File: src/rtl/rr_arbiter_8_pkg.sv
// rr_arbiter_8_pkg: shared sizes and FSM encodings for the 8-way round-robin arbiter
package rr_arbiter_8_pkg;
    localparam int N_REQ = 8;
    localparam int IDXW  = 3;
    typedef enum logic [1:0] {
        ST_IDLE = 2'd0,
        ST_BUSY = 2'd1,
        ST_GAP  = 2'd2
    } state_t;
endpackage

File: src/rtl/decoder_3to8_en.sv
// decoder_3to8_en: 3-to-8 one-hot decoder with active-high enable
module decoder_3to8_en (
    input  logic [2:0] inp,
    input  logic       enab,
    output logic [7:0] y
);
    assign y = enab ? (8'd1 << inp) : 8'd0;
endmodule

File: src/rtl/rr_pick_8.sv
// rr_pick_8: first requester after last_idx, with wrap, so the last winner is checked last
module rr_pick_8
    import rr_arbiter_8_pkg::*;
(
    input  logic [N_REQ-1:0] req,
    input  logic [IDXW-1:0]  last_idx,
    output logic [IDXW-1:0]  win_idx,
    output logic             any_req
);
    logic [IDXW-1:0] idx;
    logic            found;
    always_comb begin
        win_idx = '0;
        idx     = '0;
        found   = 1'b0;
        for (int k = 1; k <= N_REQ; k++) begin
            idx = last_idx + IDXW'(k);
            if (!found && req[idx]) begin
                win_idx = idx;
                found   = 1'b1;
            end
        end
    end
    assign any_req = |req;
endmodule

File: src/rtl/rr_arbiter_8.sv
// rr_arbiter_8: round-robin arbiter, hold-until-release grants, one-cycle gap, max-hold timeout
module rr_arbiter_8
    import rr_arbiter_8_pkg::*;
#(
    parameter int MAX_HOLD = 15,
    parameter int HOLDW    = 4
) (
    input  logic             clk,
    input  logic             rst_n,
    input  logic [N_REQ-1:0] req,
    input  logic             done,
    output logic [N_REQ-1:0] gnt,
    output logic [IDXW-1:0]  gnt_idx,
    output logic             gnt_vld,
    output logic             timeout
);
    state_t           state, state_nx;
    logic [IDXW-1:0]  last_idx, win_idx;
    logic [HOLDW-1:0] hold_cnt;
    logic             any_req, quit, hit, rel;

    rr_pick_8 u_pick (
        .req      (req),
        .last_idx (last_idx),
        .win_idx  (win_idx),
        .any_req  (any_req)
    );

    decoder_3to8_en u_dec (
        .inp  (gnt_idx),
        .enab (gnt_vld),
        .y    (gnt)
    );

    assign quit = done || !req[gnt_idx];
    assign hit  = hold_cnt == HOLDW'(MAX_HOLD - 1);
    assign rel  = (state == ST_BUSY) && (quit || hit);

    always_comb begin
        state_nx = state;
        case (state)
            ST_IDLE: state_nx = any_req ? ST_BUSY : ST_IDLE;
            ST_BUSY: state_nx = rel ? ST_GAP : ST_BUSY;
            default: state_nx = ST_IDLE;
        endcase
    end

    always_ff @(posedge clk) begin
        if (!rst_n) begin
            state    <= ST_IDLE;
            gnt_vld  <= 1'b0;
            gnt_idx  <= '0;
            timeout  <= 1'b0;
            last_idx <= IDXW'(N_REQ - 1);
            hold_cnt <= '0;
        end else begin
            state   <= state_nx;
            // a timeout is flagged only when the hold limit was the sole cause
            timeout <= rel && !quit;
            if (state == ST_IDLE && any_req) begin
                gnt_idx  <= win_idx;
                gnt_vld  <= 1'b1;
                hold_cnt <= '0;
                last_idx <= win_idx;
            end
            if (state == ST_BUSY) begin
                if (rel) gnt_vld <= 1'b0;
                else hold_cnt <= hold_cnt + HOLDW'(1);
            end
        end
    end
endmodule

File: config.mk
export PLATFORM = ihp-sg13g2
export DESIGN_NAME = rr_arbiter_8
export DESIGN_NICKNAME = d
export VERILOG_FILES = /design/src/rtl/rr_arbiter_8_pkg.sv /design/src/rtl/decoder_3to8_en.sv /design/src/rtl/rr_pick_8.sv /design/src/rtl/rr_arbiter_8.sv
export SDC_FILE = /design/constraint.sdc
export NUM_CORES = 1
export LEC_CHECK = 0
export ABC_CLOCK_PERIOD_IN_PS = 1300
export BUFFER_PORTS_ARGS = -buffer_cell sg13g2_buf_1
export CORE_MARGIN = 25
export CORE_UTILIZATION = 35
export CTS_CLUSTER_DIAMETER = 50
export CTS_CLUSTER_SIZE = 8
export DETAILED_ROUTE_END_ITERATION = 10
export SLEW_MARGIN = 30
export SYNTH_ARGS = -nofsm -noshare
export SYNTH_HDL_FRONTEND = slang
export SYNTH_SLANG_ARGS = --single-unit
File: constraint.sdc
create_clock -name clk -period 1.3 [get_ports clk]
set_input_delay 0.26 -clock clk [delete_from_list [all_inputs] [get_ports clk]]
set_output_delay 0.26 -clock clk [all_outputs]
set_load 0.05 [all_outputs]
File: ihp-sg13g2_excerpts/config.mk
# From ihp-sg13g2/config.mk (excerpt)
# A value set with ?= is a default, which the design's own settings replace.
export DONT_USE_CELLS += \
sg13g2_lgcp_1 \
sg13g2_sighold \
sg13g2_slgcp_1 \
sg13g2_dfrbp_2
export MIN_ROUTING_LAYER    ?= Metal2
export MAX_ROUTING_LAYER    ?= Metal5
File: ihp-sg13g2_excerpts/tech.lef
# From ihp-sg13g2/lef/sg13g2_tech.lef (excerpt)
LAYER Metal2
  TYPE ROUTING ;
  DIRECTION VERTICAL ;
  PITCH 0.48 ;
  WIDTH 0.20 ;
END Metal2
LAYER Metal3
  TYPE ROUTING ;
  DIRECTION HORIZONTAL ;
  PITCH 0.42 ;
  WIDTH 0.20 ;
END Metal3
LAYER Metal4
  TYPE ROUTING ;
  DIRECTION VERTICAL ;
  PITCH 0.48 ;
  WIDTH 0.20 ;
END Metal4
LAYER Metal5
  TYPE ROUTING ;
  DIRECTION HORIZONTAL ;
  PITCH 0.42 ;
  WIDTH 0.20 ;
END Metal5
# From ihp-sg13g2/lef/sg13g2_stdcell.lef (excerpt)
SITE CoreSite
  CLASS CORE ;
  SIZE 0.48 BY 3.78 ;
END CoreSite
File: ihp-sg13g2_excerpts/setRC.tcl
# From ihp-sg13g2/setRC.tcl (excerpt)
# Resistance in kohm and capacitance in pF, per um of wire. Final timing uses extracted values instead.
set_layer_rc -layer Metal2 -resistance 2.53519E-03 -capacitance 1.69121E-04
set_layer_rc -layer Metal3 -resistance 1.54329E-03 -capacitance 1.82832E-04
set_layer_rc -layer Metal4 -resistance 6.31424E-04 -capacitance 1.66454E-04
set_layer_rc -layer Metal5 -resistance 6.84051E-04 -capacitance 8.57431E-05
set_wire_rc -signal -resistance 2.07259E-03 -capacitance 1.73072E-04
set_wire_rc -clock -resistance 2.48603E-03 -capacitance 1.44812E-04
File: ihp-sg13g2_excerpts/cells.lib
/* Parts of the Liberty data used for synthesis and timing (excerpt, values as in the source).
   Cells: for some kinds of gate, the type with the most instances after synthesis of the first run.
   Some cells of the worst setup path after layout of the first run are included. Some of that
   path's arcs have their delay table, with only the index points near the path's slews and loads.
   Other cells, attributes and tables are omitted. */
/* ihp-sg13g2/lib/sg13g2_stdcell_typ_1p20V_25C.lib */
library (sg13g2_stdcell_typ_1p20V_25C) {
  delay_model : table_lookup;
  capacitive_load_unit (1,pf);
  leakage_power_unit : "1pW";
  time_unit : "1ns";
  voltage_unit : "1V";
  input_threshold_pct_fall : 50;
  input_threshold_pct_rise : 50;
  nom_temperature : 25;
  nom_voltage : 1.2;
  output_threshold_pct_fall : 50;
  output_threshold_pct_rise : 50;
  slew_lower_threshold_pct_fall : 20;
  slew_lower_threshold_pct_rise : 20;
  slew_upper_threshold_pct_fall : 80;
  slew_upper_threshold_pct_rise : 80;
  operating_conditions (sg13g2_stdcell_typ_1p20V_25C) {
    process : 1;
    temperature : 25;
    voltage : 1.2;
  }
  lu_table_template (TIMING_DELAY_7x7ds1) {
    variable_1 : input_net_transition;
    variable_2 : total_output_net_capacitance;
  }
  cell (sg13g2_a21oi_1) {
    area : 9.072;
    cell_leakage_power : 114.477;
    pin (Y) {
      direction : "output";
      function : "!((A1*A2)+B1)";
      timing () {
        related_pin : "A1";
        timing_sense : negative_unate;
        timing_type : combinational;
        cell_fall (TIMING_DELAY_7x7ds1) {
          index_1 ("0.0186, 0.0966");
          index_2 ("0.001, 0.0234");
          values ( \
            "0.0394872, 0.134277", \
            "0.0686326, 0.176287" \
          );
        }
      }
    }
    pin (A1) {
      direction : "input";
      capacitance : 0.00301392;
    }
    pin (A2) {
      direction : "input";
      capacitance : 0.00304949;
    }
    pin (B1) {
      direction : "input";
      capacitance : 0.00287829;
    }
  }
  cell (sg13g2_buf_4) {
    area : 14.5152;
    pin (X) {
      direction : "output";
      function : "A";
      timing () {
        related_pin : "A";
        timing_sense : positive_unate;
        timing_type : combinational;
        cell_rise (TIMING_DELAY_7x7ds1) {
          index_1 ("0.0966, 0.174");
          index_2 ("0.001, 0.0936");
          values ( \
            "0.112562, 0.189354", \
            "0.142069, 0.221334" \
          );
        }
      }
    }
    pin (A) {
      direction : "input";
      capacitance : 0.00370215;
    }
  }
  cell (sg13g2_mux2_2) {
    area : 19.9584;
    pin (X) {
      direction : "output";
      function : "(!S*A0)+(S*A1)";
      timing () {
        related_pin : "A1";
        timing_sense : positive_unate;
        timing_type : combinational;
        cell_fall (TIMING_DELAY_7x7ds1) {
          index_1 ("0.0186, 0.0966, 0.174");
          index_2 ("0.001, 0.0468");
          values ( \
            "0.117097, 0.20561", \
            "0.1503, 0.239162", \
            "0.178017, 0.268907" \
          );
        }
      }
    }
    pin (A0) {
      direction : "input";
      capacitance : 0.00277208;
    }
    pin (A1) {
      direction : "input";
      capacitance : 0.00287527;
    }
    pin (S) {
      direction : "input";
      capacitance : 0.00504218;
    }
  }
  cell (sg13g2_nor2_1) {
    area : 7.2576;
    cell_leakage_power : 82.9235;
    pin (Y) {
      direction : "output";
      function : "!(A+B)";
    }
    pin (A) {
      direction : "input";
      capacitance : 0.00304068;
    }
    pin (B) {
      direction : "input";
      capacitance : 0.00291906;
    }
  }
  cell (sg13g2_o21ai_1) {
    area : 9.072;
    cell_leakage_power : 126.64;
    pin (Y) {
      direction : "output";
      function : "!((A1+A2)*B1)";
      timing () {
        related_pin : "A1";
        timing_sense : negative_unate;
        timing_type : combinational;
        cell_rise (TIMING_DELAY_7x7ds1) {
          index_1 ("0.0186, 0.0966");
          index_2 ("0.001, 0.0234, 0.039");
          values ( \
            "0.0668415, 0.223627, 0.330984", \
            "0.0953483, 0.256032, 0.363672" \
          );
        }
      }
    }
    pin (A1) {
      direction : "input";
      capacitance : 0.00337155;
    }
    pin (A2) {
      direction : "input";
      capacitance : 0.0033406;
    }
    pin (B1) {
      direction : "input";
      capacitance : 0.00320963;
    }
  }
}
Word level (Yosys, flattened, before mapping)

Index checks and enable logic that the tools add are counted.

Bits in registers: 14
Input bits: 11
Output and inout port bits: 13
Word-level logic and storage cells: 92

Add/sub/neg operators: 8
Magnitude comparators: 9
Equality and inequality tests: 2
Shift operators: 1
Multiplexer cells: 43
Reductions and logical operators: 23

Operator list:

| operator                                            | count |
|---|---|
| < comparator 3 x 4 -> 1 bit (second input constant) | 9 |
| binary-select mux 1 bit (select 3 bit)              | 9 |
| two-way mux 3 bit                                   | 8 |
| two-way mux 1 bit                                   | 20 |
| adder 3 bit (second input constant)                 | 4 |
| two-way mux 4 bit                                   | 3 |
| logical AND 1 bit                                   | 10 |
| zero test 1 bit                                     | 9 |
| two-way mux 8 bit                                   | 1 |
| OR reduction 8 bit                                  | 1 |
| << shifter 1 x 3 -> 8 bit (first input constant)    | 1 |
| adder 3 x 2 -> 3 bit (second input constant)        | 2 |
| adder 4 x 1 -> 4 bit (second input constant)        | 1 |
| == test 4 bit (second input constant)               | 1 |
| case mux 2 bit (2 select lines)                     | 1 |
| adder 3 x 1 -> 3 bit (second input constant)        | 1 |
| == test 2 x 1 -> 1 bit (second input constant)      | 1 |
| zero test 2 bit                                     | 1 |
| logical OR 1 bit                                    | 2 |
| two-way mux 2 bit                                   | 1 |

Longest topological paths before layout

Gate-level depths: netlist of the first run.

Depth after elaboration: 25
Mapped depth: 11
Mapped depth without buffers: 8

By module

A second synthesis of the first run with hierarchy kept.

Cells, all modules: 241
Area total of the unflattened synthesis: 3,452.6 µm²

Modules (own cells, without submodules):

| module          | instances | cells each | area each (µm²) | seq. area each (µm²) |
|---|---|---|---|---|
| rr_pick_8       | 1         | 153        | 2,028.3         | 0.0 |
| rr_arbiter_8    | 1         | 75         | 1,304.6         | 685.8 |
| decoder_3to8_en | 1         | 13         | 119.8           | 0.0 |

Worst setup path after synthesis of the first run

Ideal clock, no wire load.

Path type: in2reg
From: in req[4]
To: reg gnt_idx[1]
Library setup time: 126 ps
Data arrival time: 1,314 ps
Required time: 1,174 ps
Slack: -140 ps
Cell stages on the path: 9
Path buffers: 1
Cells stage by stage: buf_4 mux2_2 a22oi_1 nand3_1 or4_1 o21ai_1 nand3_1 and4_1 nor3_2

Cells in the longest elaborated chain, start to end: 24
Elaborated cells on any way between the ends: 47
Classes of those cells: mux (31); reduce/logical (16)

RTL lines:

| element                                 | line               | RTL |
|---|---|---|
| start, declared                         | rr_arbiter_8.sv:10 | `input logic [N_REQ-1:0] req,` |
| binary-select mux 1 bit (select 3 bit)  | rr_pick_8.sv:18    | `if (!found && req[idx]) begin` |
| two-way mux 1 bit (implied by the code) | rr_pick_8.sv:18    |  |
| two-way mux 1 bit                       | rr_pick_8.sv:18    |  |
| zero test 1 bit                         | rr_pick_8.sv:18    |  |
| logical AND 1 bit                       | rr_pick_8.sv:18    |  |
| two-way mux 1 bit                       | rr_pick_8.sv:18    |  |
| zero test 1 bit                         | rr_pick_8.sv:18    |  |
| logical AND 1 bit                       | rr_pick_8.sv:18    |  |
| [... 8 more ...]                        | -                  |  |
| logical AND 1 bit                       | rr_pick_8.sv:18    |  |
| two-way mux 1 bit                       | rr_pick_8.sv:18    |  |
| zero test 1 bit                         | rr_pick_8.sv:18    |  |
| logical AND 1 bit                       | rr_pick_8.sv:18    |  |
| two-way mux 1 bit                       | rr_pick_8.sv:18    |  |
| zero test 1 bit                         | rr_pick_8.sv:18    |  |
| logical AND 1 bit                       | rr_pick_8.sv:18    |  |
| two-way mux 3 bit                       | rr_pick_8.sv:18    |  |
| end signal, assigned                    | rr_arbiter_8.sv:61 | `gnt_idx <= win_idx;` |
| end, declared                           | rr_arbiter_8.sv:13 | `output logic [IDXW-1:0] gnt_idx,` |

Parallel ways exist; a longest one is shown, timed or not. The select of a mux whose other input is x is not followed.
A chain may end at the register's enable or synchronous reset.

Worst setup path in the final report of the first run

From: reg last_idx[1]
To: reg gnt_idx[1]

Cells in the longest elaborated chain, start to end: 25
Elaborated cells on any way between the ends: 52
Classes of those cells: add/sub (7); mux (31); reduce/logical (14)

RTL lines:

| element                                 | line               | RTL |
|---|---|---|
| start, declared                         | rr_arbiter_8.sv:18 | `logic [IDXW-1:0] last_idx, win_idx;` |
| start signal, assigned                  | rr_arbiter_8.sv:54 | `last_idx <= IDXW'(N_REQ - 1);` |
| start signal, assigned                  | rr_arbiter_8.sv:64 | `last_idx <= win_idx;` |
| adder 3 x 1 -> 3 bit                    | rr_pick_8.sv:17    | `idx = last_idx + IDXW'(k);` |
| binary-select mux 1 bit (select 3 bit)  | rr_pick_8.sv:18    |  |
| two-way mux 1 bit (implied by the code) | rr_pick_8.sv:18    |  |
| two-way mux 1 bit                       | rr_pick_8.sv:18    |  |
| zero test 1 bit                         | rr_pick_8.sv:18    |  |
| logical AND 1 bit                       | rr_pick_8.sv:18    |  |
| two-way mux 1 bit                       | rr_pick_8.sv:18    |  |
| zero test 1 bit                         | rr_pick_8.sv:18    |  |
| [... 9 more ...]                        | -                  |  |
| logical AND 1 bit                       | rr_pick_8.sv:18    |  |
| two-way mux 1 bit                       | rr_pick_8.sv:18    |  |
| zero test 1 bit                         | rr_pick_8.sv:18    |  |
| logical AND 1 bit                       | rr_pick_8.sv:18    |  |
| two-way mux 1 bit                       | rr_pick_8.sv:18    |  |
| zero test 1 bit                         | rr_pick_8.sv:18    |  |
| logical AND 1 bit                       | rr_pick_8.sv:18    |  |
| two-way mux 3 bit *                     | rr_pick_8.sv:18    |  |

Mark *: on every way between the ends. The rest lies on a longest branch, timed or not. The select of a mux whose other input is x is not followed.

Cells and area after synthesis of the first run, for the excerpt's cell types

Cells by type:

| cell type        | count | area of all instances (µm²) |
|---|---|---|
| nor2_1           | 26    | 188.7 |
| a21oi_1          | 20    | 181.4 |
| o21ai_1          | 18    | 163.3 |
| mux2_2           | 1     | 20.0 |
| buf_4            | 1     | 14.5 |
| other types (30) | 154   | 2,501.9 |
| total            | 220   | 3,069.8 |

Worst setup path after layout of the first run, arc by arc

Loads are pin plus wire capacitance. Wire resistance can move a delay away from a plain table lookup.

Path type: reg2reg
Clock arrival at the launching flip-flop: 0.1736 ns

Arc by arc:

| cell type | pins     | edge in and out | input wire delay (ns) | slew at the input (ns) | fanout | load capacitance (pF) | cell delay (ns) |
|---|---|---|---|---|---|---|---|
| dfrbpq_2  | CLK to Q | rise to rise    | 0.0000                | 0.0475                 | 8      | 0.0596                | 0.2698 |
| buf_4     | A to X   | rise to rise    | 0.0018                | 0.1273                 | 6      | 0.0354                | 0.1531 |
| mux4_1    | S1 to X  | rise to fall    | 0.0002                | 0.0537                 | 2      | 0.0114                | 0.1598 |
| mux2_2    | A1 to X  | fall to fall    | 0.0002                | 0.0630                 | 4      | 0.0199                | 0.1724 |
| nor2_1    | B to Y   | fall to rise    | 0.0004                | 0.0609                 | 1      | 0.0064                | 0.0815 |
| a21o_1    | A2 to X  | rise to rise    | 0.0001                | 0.0753                 | 2      | 0.0138                | 0.1493 |
| a21oi_1   | A1 to Y  | rise to fall    | 0.0001                | 0.0691                 | 1      | 0.0050                | 0.0765 |
| o21ai_1   | A1 to Y  | fall to rise    | 0.0000                | 0.0557                 | 2      | 0.0098                | 0.1424 |
| a21oi_1   | A2 to Y  | rise to fall    | 0.0001                | 0.1292                 | 1      | 0.0074                | 0.1116 |
| nor3_2    | B to Y   | fall to rise    | 0.0001                | 0.0712                 | 1      | 0.0023                | 0.0873 |

Data arrival time: 1.5804 ns
Required time: 1.3523 ns
Slack: -0.2281 ns

==> out/results.ini, run 1 <==
[worst_setup_path]
cp_num_cells=9
critPathRequiredTime_ns=1.35
path_buf_inv=1
path_max_fanout=8
critical-path-top-delay-family=compound AO/OA/AOI/OAI gates
crit_slowest_cell=dfrbpq_2
path_cells=buf_4 > mux4_1 > mux2_2 > nor2_1 > a21o_1 > a21oi_1 > o21ai_1 > a21oi_1 > nor3_2
crit_path_start_kind=flop
slowest_delay_ns=0.27
crit_type=reg -> reg
cp-end-kind=flop
crit_arrival_ns=1.58
crit_top_cell=a21oi_1
rr_worst_depth=9

[placement]
gp_congestion=0.506
dp_hpwl_mm=5.89
dp_slack_ns=-0.275
placed_area_um2=3780
io_buffers=23
dp.cells=325

[floorplan]
die_area_um2=20600
io_pins=24
start_util_pct=36.3
die_h_um=144
die_x_um=144
tap_cells=0
core.rowCount=24
coreArea_um2=8450

[logic_synthesis]
avgSynthCellArea_um2=14.0
synth_cells=220
synth.yosys.seq_area_share_pct=22.3
synth_top_area_share_pct=22.3
syn_area_um2=3070
synth_ff_type=dfrbpq_1
ys_warn_count=1
yosysTopAreaCell=dfrbpq_1
synth.ff_latch_count=14
synthTopCellsByArea=dfrbpq_1, mux4_1, mux2_1
ys_types=35

[clock_network]
cts.clk_slew.worst_paths_ns=0.05
clockRootBuffer=buf_4
htreeDepth=1
clock_latency_ns=0.18
cts_tree=built
max-clock-path-buffers=2
cts_inserted_buffers=3
hold_buffers=0
cts.sinks=14

[power]
power.density_nw_per_um2=889
leakagePower_nw=290
ir_worst_vdd_uv=11100
power_w=0.00358

[run_status]
violations=setup timing
outcome=finished, violations left

[finish]
fin_cells=333
layout-drive-gt1-share_pct=17.4
nets=345
stdcell_area_um2=4030
antenna_cells=0
syn2layout_area_growth_pct=31.3

[sta]
relSlewSlack_pct=90.7
finClkSkew_ns=0.00375
finalCritPeriodShare_pct=118
worstMarginPinSlew_ns=0.234
min_period_ns=1.53
setup_slack_ns=-0.228
finalMaxSlewViolations=0
hold_viol_final=0
rsz0062_at_grt=yes
setup_viol=6
drv_fanout=0
max_freq_ghz=0.654

[routing]
drt_wl_total_mm=7.26
drt_iter0_markers=120
drc=0
drt-pass1-iter-count=4
wl_per_cell_um=21.8
num_vias=1917
vias_per_cell=5.76
ant_nets=0

[worst_hold_path]
min_path_cells=1
hold_path.class=reg -> reg

[global_routing]
grt_usage_pct=4.80
grt_max_degree=9
grt_pass1_vias=1956
grt_pass1_wl_mm=11.5
grt_antenna_before_repair=0
grt_overflow=0

[job]
maxCapViolations=0

cells by family (layout without fill, tap and decap cells):
kind of cell	after synthesis	count (layout)	share of synthesized area, %
compound gates	51	51	16.5
xor+xnor	2	2	0.946
buf+inv	23	123	9.10
flops	14	14	22.3
mux	22	22	19.6
other cells	1	14	0.236
simple gates	107	107	31.3
report_power, final:
group / switching, W / total (W) / internal, W
registers: 0.0000798 / 0.000797 / 0.000717
clock network: 0.0000907 / 0.000185 / 0.0000939
logic: 0.00132 / 0.00260 / 0.00128
area by class of cell:
class / count / area (um^2)
clock buffers: 4 / 50.8
fillers: 552 / 4420
inverters: 9 / 49.0
multi-input cells: 182 / 2160
flip-flops and latches: 14 / 689
tie cells: 14 / 102
repair buffers: 110 / 976
metrics by stage:
step	setup TNS, ns	hold slack (ns)	utilization [%]
detailed placement	-2.38	0.292	44.8
global route	-1.68	0.321	47.7
floorplan	-0.350	0.249	-
global placement	-2.24	0.286	44.8
CTS	-1.10	0.307	45.9
finish	-1.14	0.298	47.7
repair_timing:
action	4_1_cts	5_1_grt
pin swaps	4	4
resized for setup	5	32
setup buffers	2	2
setup endpoints to repair	6	21
endpoints found under the hold margin	0	0
layout by cell type (no fill, tap or decap), types with 2 or more instances in the layout:
| cell | count |
|---|---|
| buf_1 | 74 |
| nor2_1 | 25 |
| buf_2 | 25 |
| o21ai_1 | 18 |
| a21oi_1 | 17 |
| tiehi | 14 |
| nand2_1 | 13 |
| dfrbpq_1 | 12 |
| nor3_1 | 10 |
| mux4_1 | 10 |
| and2_1 | 10 |
| buf_4 | 10 |
| inv_1 | 9 |
| mux2_1 | 9 |
| nand2b_1 | 8 |
| nor2b_1 | 7 |
| nand3_1 | 7 |
| a21o_1 | 7 |
| or2_1 | 5 |
| buf_8 | 5 |
| a22oi_1 | 4 |
| a21oi_2 | 3 |
| nand4_1 | 3 |
| mux2_2 | 3 |
| nor3_2 | 3 |
| nand2_2 | 2 |
| or4_1 | 2 |
| nand3b_1 | 2 |
| a221oi_1 | 2 |
| nor4_2 | 2 |
| and4_1 | 2 |
| dfrbpq_2 | 2 |
worst register-to-register path, delay by kind of cell (launching register included):
kind | cells | stage delay (ns)
muxes | 2 | 0.33
buffers and inverters | 1 | 0.15
and+or+nand+nor | 2 | 0.17
AOI/OAI and AO/OA | 4 | 0.48
DFF | 1 | 0.27
synth_stat cells (3+ instances only):
cell      instances
nor2b_1           8
buf_2             7
nand2_1          15
mux4_1           10
o21ai_1          18
nor3_1           12
a21o_1            7
nand3_1           7
or2_1             5
nand4_1           3
mux2_1           11
nand2b_1          9
nor2_1           26
a22oi_1           4
inv_1             9
and2_1           10
a21oi_1          20
dfrbpq_1         14
flip-flops by register name, summed over array words and instances (netlist names):
register,count
hold_cnt,4
gnt_idx,3
last_idx,3
state,2
gnt_vld,1
timeout,1
path summary, 6_finish.rpt:
| kind | from | endpoint | slack (ns) |
|---|---|---|---|
| hold / removal | state[1]$_SDFF_PN0_ | state[0]$_SDFF_PN0_ | 0.30 |
| hold reg to reg | state[1]$_SDFF_PN0_ | state[0]$_SDFF_PN0_ | 0.30 |
| setup / recovery | last_idx[1]$_SDFFE_PN1P_ | gnt_idx[1]$_SDFFE_PN0P_ | -0.23 |
| setup reg to reg | last_idx[1]$_SDFFE_PN1P_ | gnt_idx[1]$_SDFFE_PN0P_ | -0.23 |
per-layer routing:
metal | wire length (um) | GRT usage [%] | part of all wire, %
Metal5 | 0 | 0 | 0
Metal4 | 179 | 0.183 | 2.5
Metal3 | 3120 | 7.54 | 43
Metal2 | 3970 | 12.0 | 55
Note: power is estimated with default switching activity, not from simulation.
==> run 2: changes to the inputs <==
Settings changed: ABC_CLOCK_PERIOD_IN_PS 1300 to 1250.
Clock period 1.3 ns to 1.25 ns, I/O delays scaled along.
==> out/results.ini, run 2 (synthesized netlist as in run 1, its figures left out) <==
[global_routing]
grt_overflow=0
grt_usage_pct=4.68
grt_pass1_vias=1949
grt_antenna_before_repair=0
grt_pass1_wl_mm=11.2
grt_max_degree=9

[finish]
regArea_um2=691
fillers=542
nets=344
antenna_cells=0
layout-drive-gt1-share_pct=19.0
multi_input_area_um2=2160
largestRegisters=hold_cnt x4, gnt_idx x3, last_idx x3
syn2layout_area_growth_pct=33.2
final_core_util_pct=48.4
fin_cells=332
stdcell_area_um2=4090
final_cell_mix=buf_1, nor2_1, buf_2
largest_register_ffs=4
regMostFlops=hold_cnt
final_common_cell=buf_1

[clock_network]
clockRootBuffer=buf_4
max-clock-path-buffers=2
cts_inserted_buffers=3
cts_tree=built
cts.clk_slew.worst_paths_ns=0.05
htreeDepth=1
clock_latency_ns=0.18
cts.sinks=14

[routing]
wl_per_cell_um=21.2
ant_nets=0
wl_metal3_mm=3.13
drc=0
drt_iter0_markers=101
wl_metal4_um=120
vias_per_cell=5.70
drt-pass1-iter-count=4
drt_wl_total_mm=7.05
num_vias=1891
wl_metal2_mm=3.79

[worst_setup_path]
path_cells=buf_8 > buf_16 > mux4_1 > or2_1 > nand3_1 > a21o_1 > a21oi_2 > o21ai_1 > and2_1 > a21o_1
slowest_delay_ns=0.25
crit_slowest_cell=dfrbpq_2
crit_path_start_kind=flop
crit_top_cell=a21o_1
crit_type=reg -> reg
critPathRequiredTime_ns=1.31
path_max_fanout=7
cp-end-kind=flop
crit_arrival_ns=1.55

[sta]
max_freq_ghz=0.671
finalMaxSlewViolations=0
setup_viol=6
finClkSkew_ns=0.00404
hold_viol_final=0
drv_fanout=0
min_period_ns=1.49
rsz0062_at_grt=yes
worstMarginPinSlew_ns=0.237
setup_slack_ns=-0.240
relSlewSlack_pct=90.5
finalCritPeriodShare_pct=119

[placement]
placed_area_um2=3830
dp_hpwl_mm=5.85
dp.cells=324
gp_congestion=0.507
io_buffers=23

[floorplan]
die_x_um=144
coreArea_um2=8450
tap_cells=0
start_util_pct=36.3
io_pins=24
core.rowCount=24
die_h_um=144
die_area_um2=20600

[power]
power.density_nw_per_um2=903
leakagePower_nw=291
ir_worst_vdd_uv=11400
power_w=0.00369

[job]
maxCapViolations=0

[worst_hold_path]
hold_path.class=reg -> reg

[run_status]
violations=setup timing
outcome=finished, violations left

-- run 2: cell count changes in the layout (fill, tap and decap cells not counted), sizes merged --
cell and change:
buf -1
-- run 2: repair_timing --
| action | in CTS | in global routing |
|---|---|---|
| pin swaps | 8 | 7 |
| hold buffers | 0 | 0 |
| setup endpoints to repair | 12 | 20 |
| setup buffers | 0 | 4 |
| gates resized for setup | 14 | 32 |
-- run 2: per-stage QoR --
step | setup TNS, ns | hold WS (ns) | setup slack, ns
floorplan | -0.868 | 0.249 | -0.119
global placement | -2.41 | 0.262 | -0.256
detailed placement | -2.84 | 0.262 | -0.301
CTS | -1.14 | 0.277 | -0.229
global route | -1.71 | 0.292 | -0.320
finish | -1.11 | 0.274 | -0.240
-- run 2: area by class of cell --
| type | count | share of cell area, % |
|---|---|---|
| repair buffers | 109 | 25.3 |
| inverters | 9 | 1.20 |
| clock buffers | 4 | 1.24 |
| multi-input cells | 182 | 52.9 |
| tie cells | 14 | 2.48 |
| flip-flops and latches | 14 | 16.9 |
-- run 2: power breakdown --
part,internal [W],switching (W)
registers,0.000749,0.0000853
logic,0.00134,0.00133
clock network,0.0000976,0.0000944
total,0.00219,0.00150
-- run 2: path summary, 6_finish.rpt --
kind	cells after the start	slack [ns]	endpoint	start
worst max-delay path	10	-0.24	last_idx[1]$_SDFFE_PN1P_	last_idx[1]$_SDFFE_PN1P_
worst min-delay path	1	0.27	state[0]$_SDFF_PN0_	state[1]$_SDFF_PN0_
worst max register to register	10	-0.24	last_idx[1]$_SDFFE_PN1P_	last_idx[1]$_SDFFE_PN1P_
worst min register to register	1	0.27	state[0]$_SDFF_PN0_	state[1]$_SDFF_PN0_
-- run 2: per-layer routing --
layer,global-route usage [%],vias to the layer above,part of all wire (%)
Metal1,-,1018,-
Metal2,11.5,833,54
Metal5,0,-,0.16
Metal3,7.63,32,44
Metal4,0,8,1.7
-- run 2: critical path: cells and delay by family (launching register included) --
kind / cells / cell delay, ns
DFF: 1 / 0.25
AOI/OAI and AO/OA: 4 / 0.43
muxes: 1 / 0.20
buffers and inverters: 2 / 0.20
and+or+nand+nor: 3 / 0.29
==> run 3: changes to the inputs <==
Settings changed: RECOVER_POWER set to 25.
==> out/results.ini, run 3 (synthesized netlist as in run 1, its figures left out) <==
[run_status]
outcome=finished, violations left
violations=setup timing

[global_routing]
grt_usage_pct=4.68
grt_pass1_vias=1949
grt_antenna_before_repair=0
grt_pass1_wl_mm=11.2
grt_overflow=0
grt_max_degree=9

[clock_network]
cts.clk_slew.worst_paths_ns=0.05
clockRootBuffer=buf_4
cts.sinks=14
cts_inserted_buffers=3
hold_buffers=0
cts_tree=built
htreeDepth=1
max-clock-path-buffers=2
clock_latency_ns=0.18

[floorplan]
io_pins=24
coreArea_um2=8450
die_area_um2=20600
start_util_pct=36.3
die_h_um=144
die_x_um=144
core.rowCount=24
tap_cells=0

[finish]
final_cell_mix=buf_1, nor2_1, buf_2
final_common_cell=buf_1
nets=344
layout-drive-gt1-share_pct=18.4
antenna_cells=0
largest_register_ffs=4
fin_cells=332
regMostFlops=hold_cnt
fillers=541
syn2layout_area_growth_pct=33.1
largestRegisters=hold_cnt x4, gnt_idx x3, last_idx x3

[sta]
totalNegativeSetupSlack_ns=-1.09
drv_fanout=0
setup_viol=6
finClkSkew_ns=0.00473
worstMarginPinSlew_ns=0.237
rsz0062_at_grt=yes
setup_slack_ns=-0.234
relSlewSlack_pct=90.5
max_freq_ghz=0.674
hold_slack_ns=0.274
finalCritPeriodShare_pct=119
hold_viol_final=0
finalMaxSlewViolations=0
min_period_ns=1.48

[placement]
dp_hpwl_mm=5.85
gp_congestion=0.507
io_buffers=23
dp.cells=324

[power]
power.density_nw_per_um2=901
leakagePower_nw=291
ir_worst_vdd_uv=11300

[worst_setup_path]
cp_num_cells=10
slowest_delay_ns=0.24
crit_path_start_kind=flop
critPathRequiredTime_ns=1.31
path_buf_inv=2
path_max_fanout=7
critical-path-top-delay-family=compound AO/OA/AOI/OAI gates
rr_worst_depth=10
timing.rr.end=last_idx[1]$_SDFFE_PN1P_
regToRegStartpoint=last_idx[1]$_SDFFE_PN1P_
startpoint=last_idx[1]$_SDFFE_PN1P_
crit_top_cell=a21o_1
path_cells=buf_8 > buf_16 > mux4_1 > or2_1 > nand3_1 > a21o_1 > a21oi_2 > o21ai_1 > and2_1 > a21o_1
cp-end-kind=flop
crit_arrival_ns=1.54
r2r_slack_ns=-0.23
crit_type=reg -> reg
crit_slowest_cell=dfrbpq_2

[routing]
drt_wl_total_mm=7.05
wl_metal2_mm=3.75
drc=0
drt-pass1-iter-count=4
wl_metal3_mm=3.14
ant_nets=0
wl_metal4_um=155
drt_iter0_markers=102
wl_per_cell_um=21.2
vias_per_cell=5.65
num_vias=1875

[job]
maxCapViolations=0

[worst_hold_path]
min_path_cells=1
hold_path.class=reg -> reg
hold_end=state[0]$_SDFF_PN0_
hold_start=state[1]$_SDFF_PN0_

-- run 3: cell count changes in the layout (fill, tap and decap cells not counted) --
cell   previous run  this run
buf_1            70        72
buf_2            26        24
-- run 3: layer usage --
metal   track usage [%]  share of wire, %  up-vias
Metal5                0                 0        -
Metal4                0               2.2        0
Metal2             11.5                53      833
Metal3             7.63                45       22
Metal1                -                 -     1020
-- run 3: report_power, final --
group	switching, W	internal, W
Sequential	0.0000866	0.000749
Clock	0.0000935	0.0000976
Combinational	0.00132	0.00134
-- run 3: worst max path at each step --
stage / end
3_5_place_dp: last_idx[1]$_SDFFE_PN1P_
2_1_floorplan: last_idx[1]$_SDFFE_PN1P_
5_1_grt: gnt_idx[1]$_SDFFE_PN0P_
6_report: last_idx[1]$_SDFFE_PN1P_
3_3_place_gp: last_idx[1]$_SDFFE_PN1P_
4_1_cts: last_idx[1]$_SDFFE_PN1P_
-- run 3: area by class of cell --
cell class / instances / area (um^2) / share of cell area [%]
tie cells: 14 / 102 / 2.49
clock buffers: 4 / 50.8 / 1.24
repair buffers: 109 / 1030 / 25.2
multi-input cells: 182 / 2160 / 52.9
flip-flops and latches: 14 / 691 / 16.9
inverters: 9 / 49.0 / 1.20
-- run 3: metrics by stage --
stage / area [um^2] / utilization, % / power [W] / setup WS (ns)
after floorplan: 3230 / - / 0.00267 / -0.119
after global placement: 3830 / 45.4 / 0.00334 / -0.256
after detailed placement: 3830 / 45.4 / 0.00337 / -0.301
after CTS: 3930 / 46.5 / 0.00362 / -0.229
after global routing: 4090 / 48.4 / 0.00397 / -0.320
final: 4090 / 48.4 / 0.00368 / -0.234
-- run 3: timing repair --
item                                    CTS  global route
resized for setup                        14            32
pin swaps                                 8             7
setup buffers                             0             4
endpoints found under the setup margin   12            20
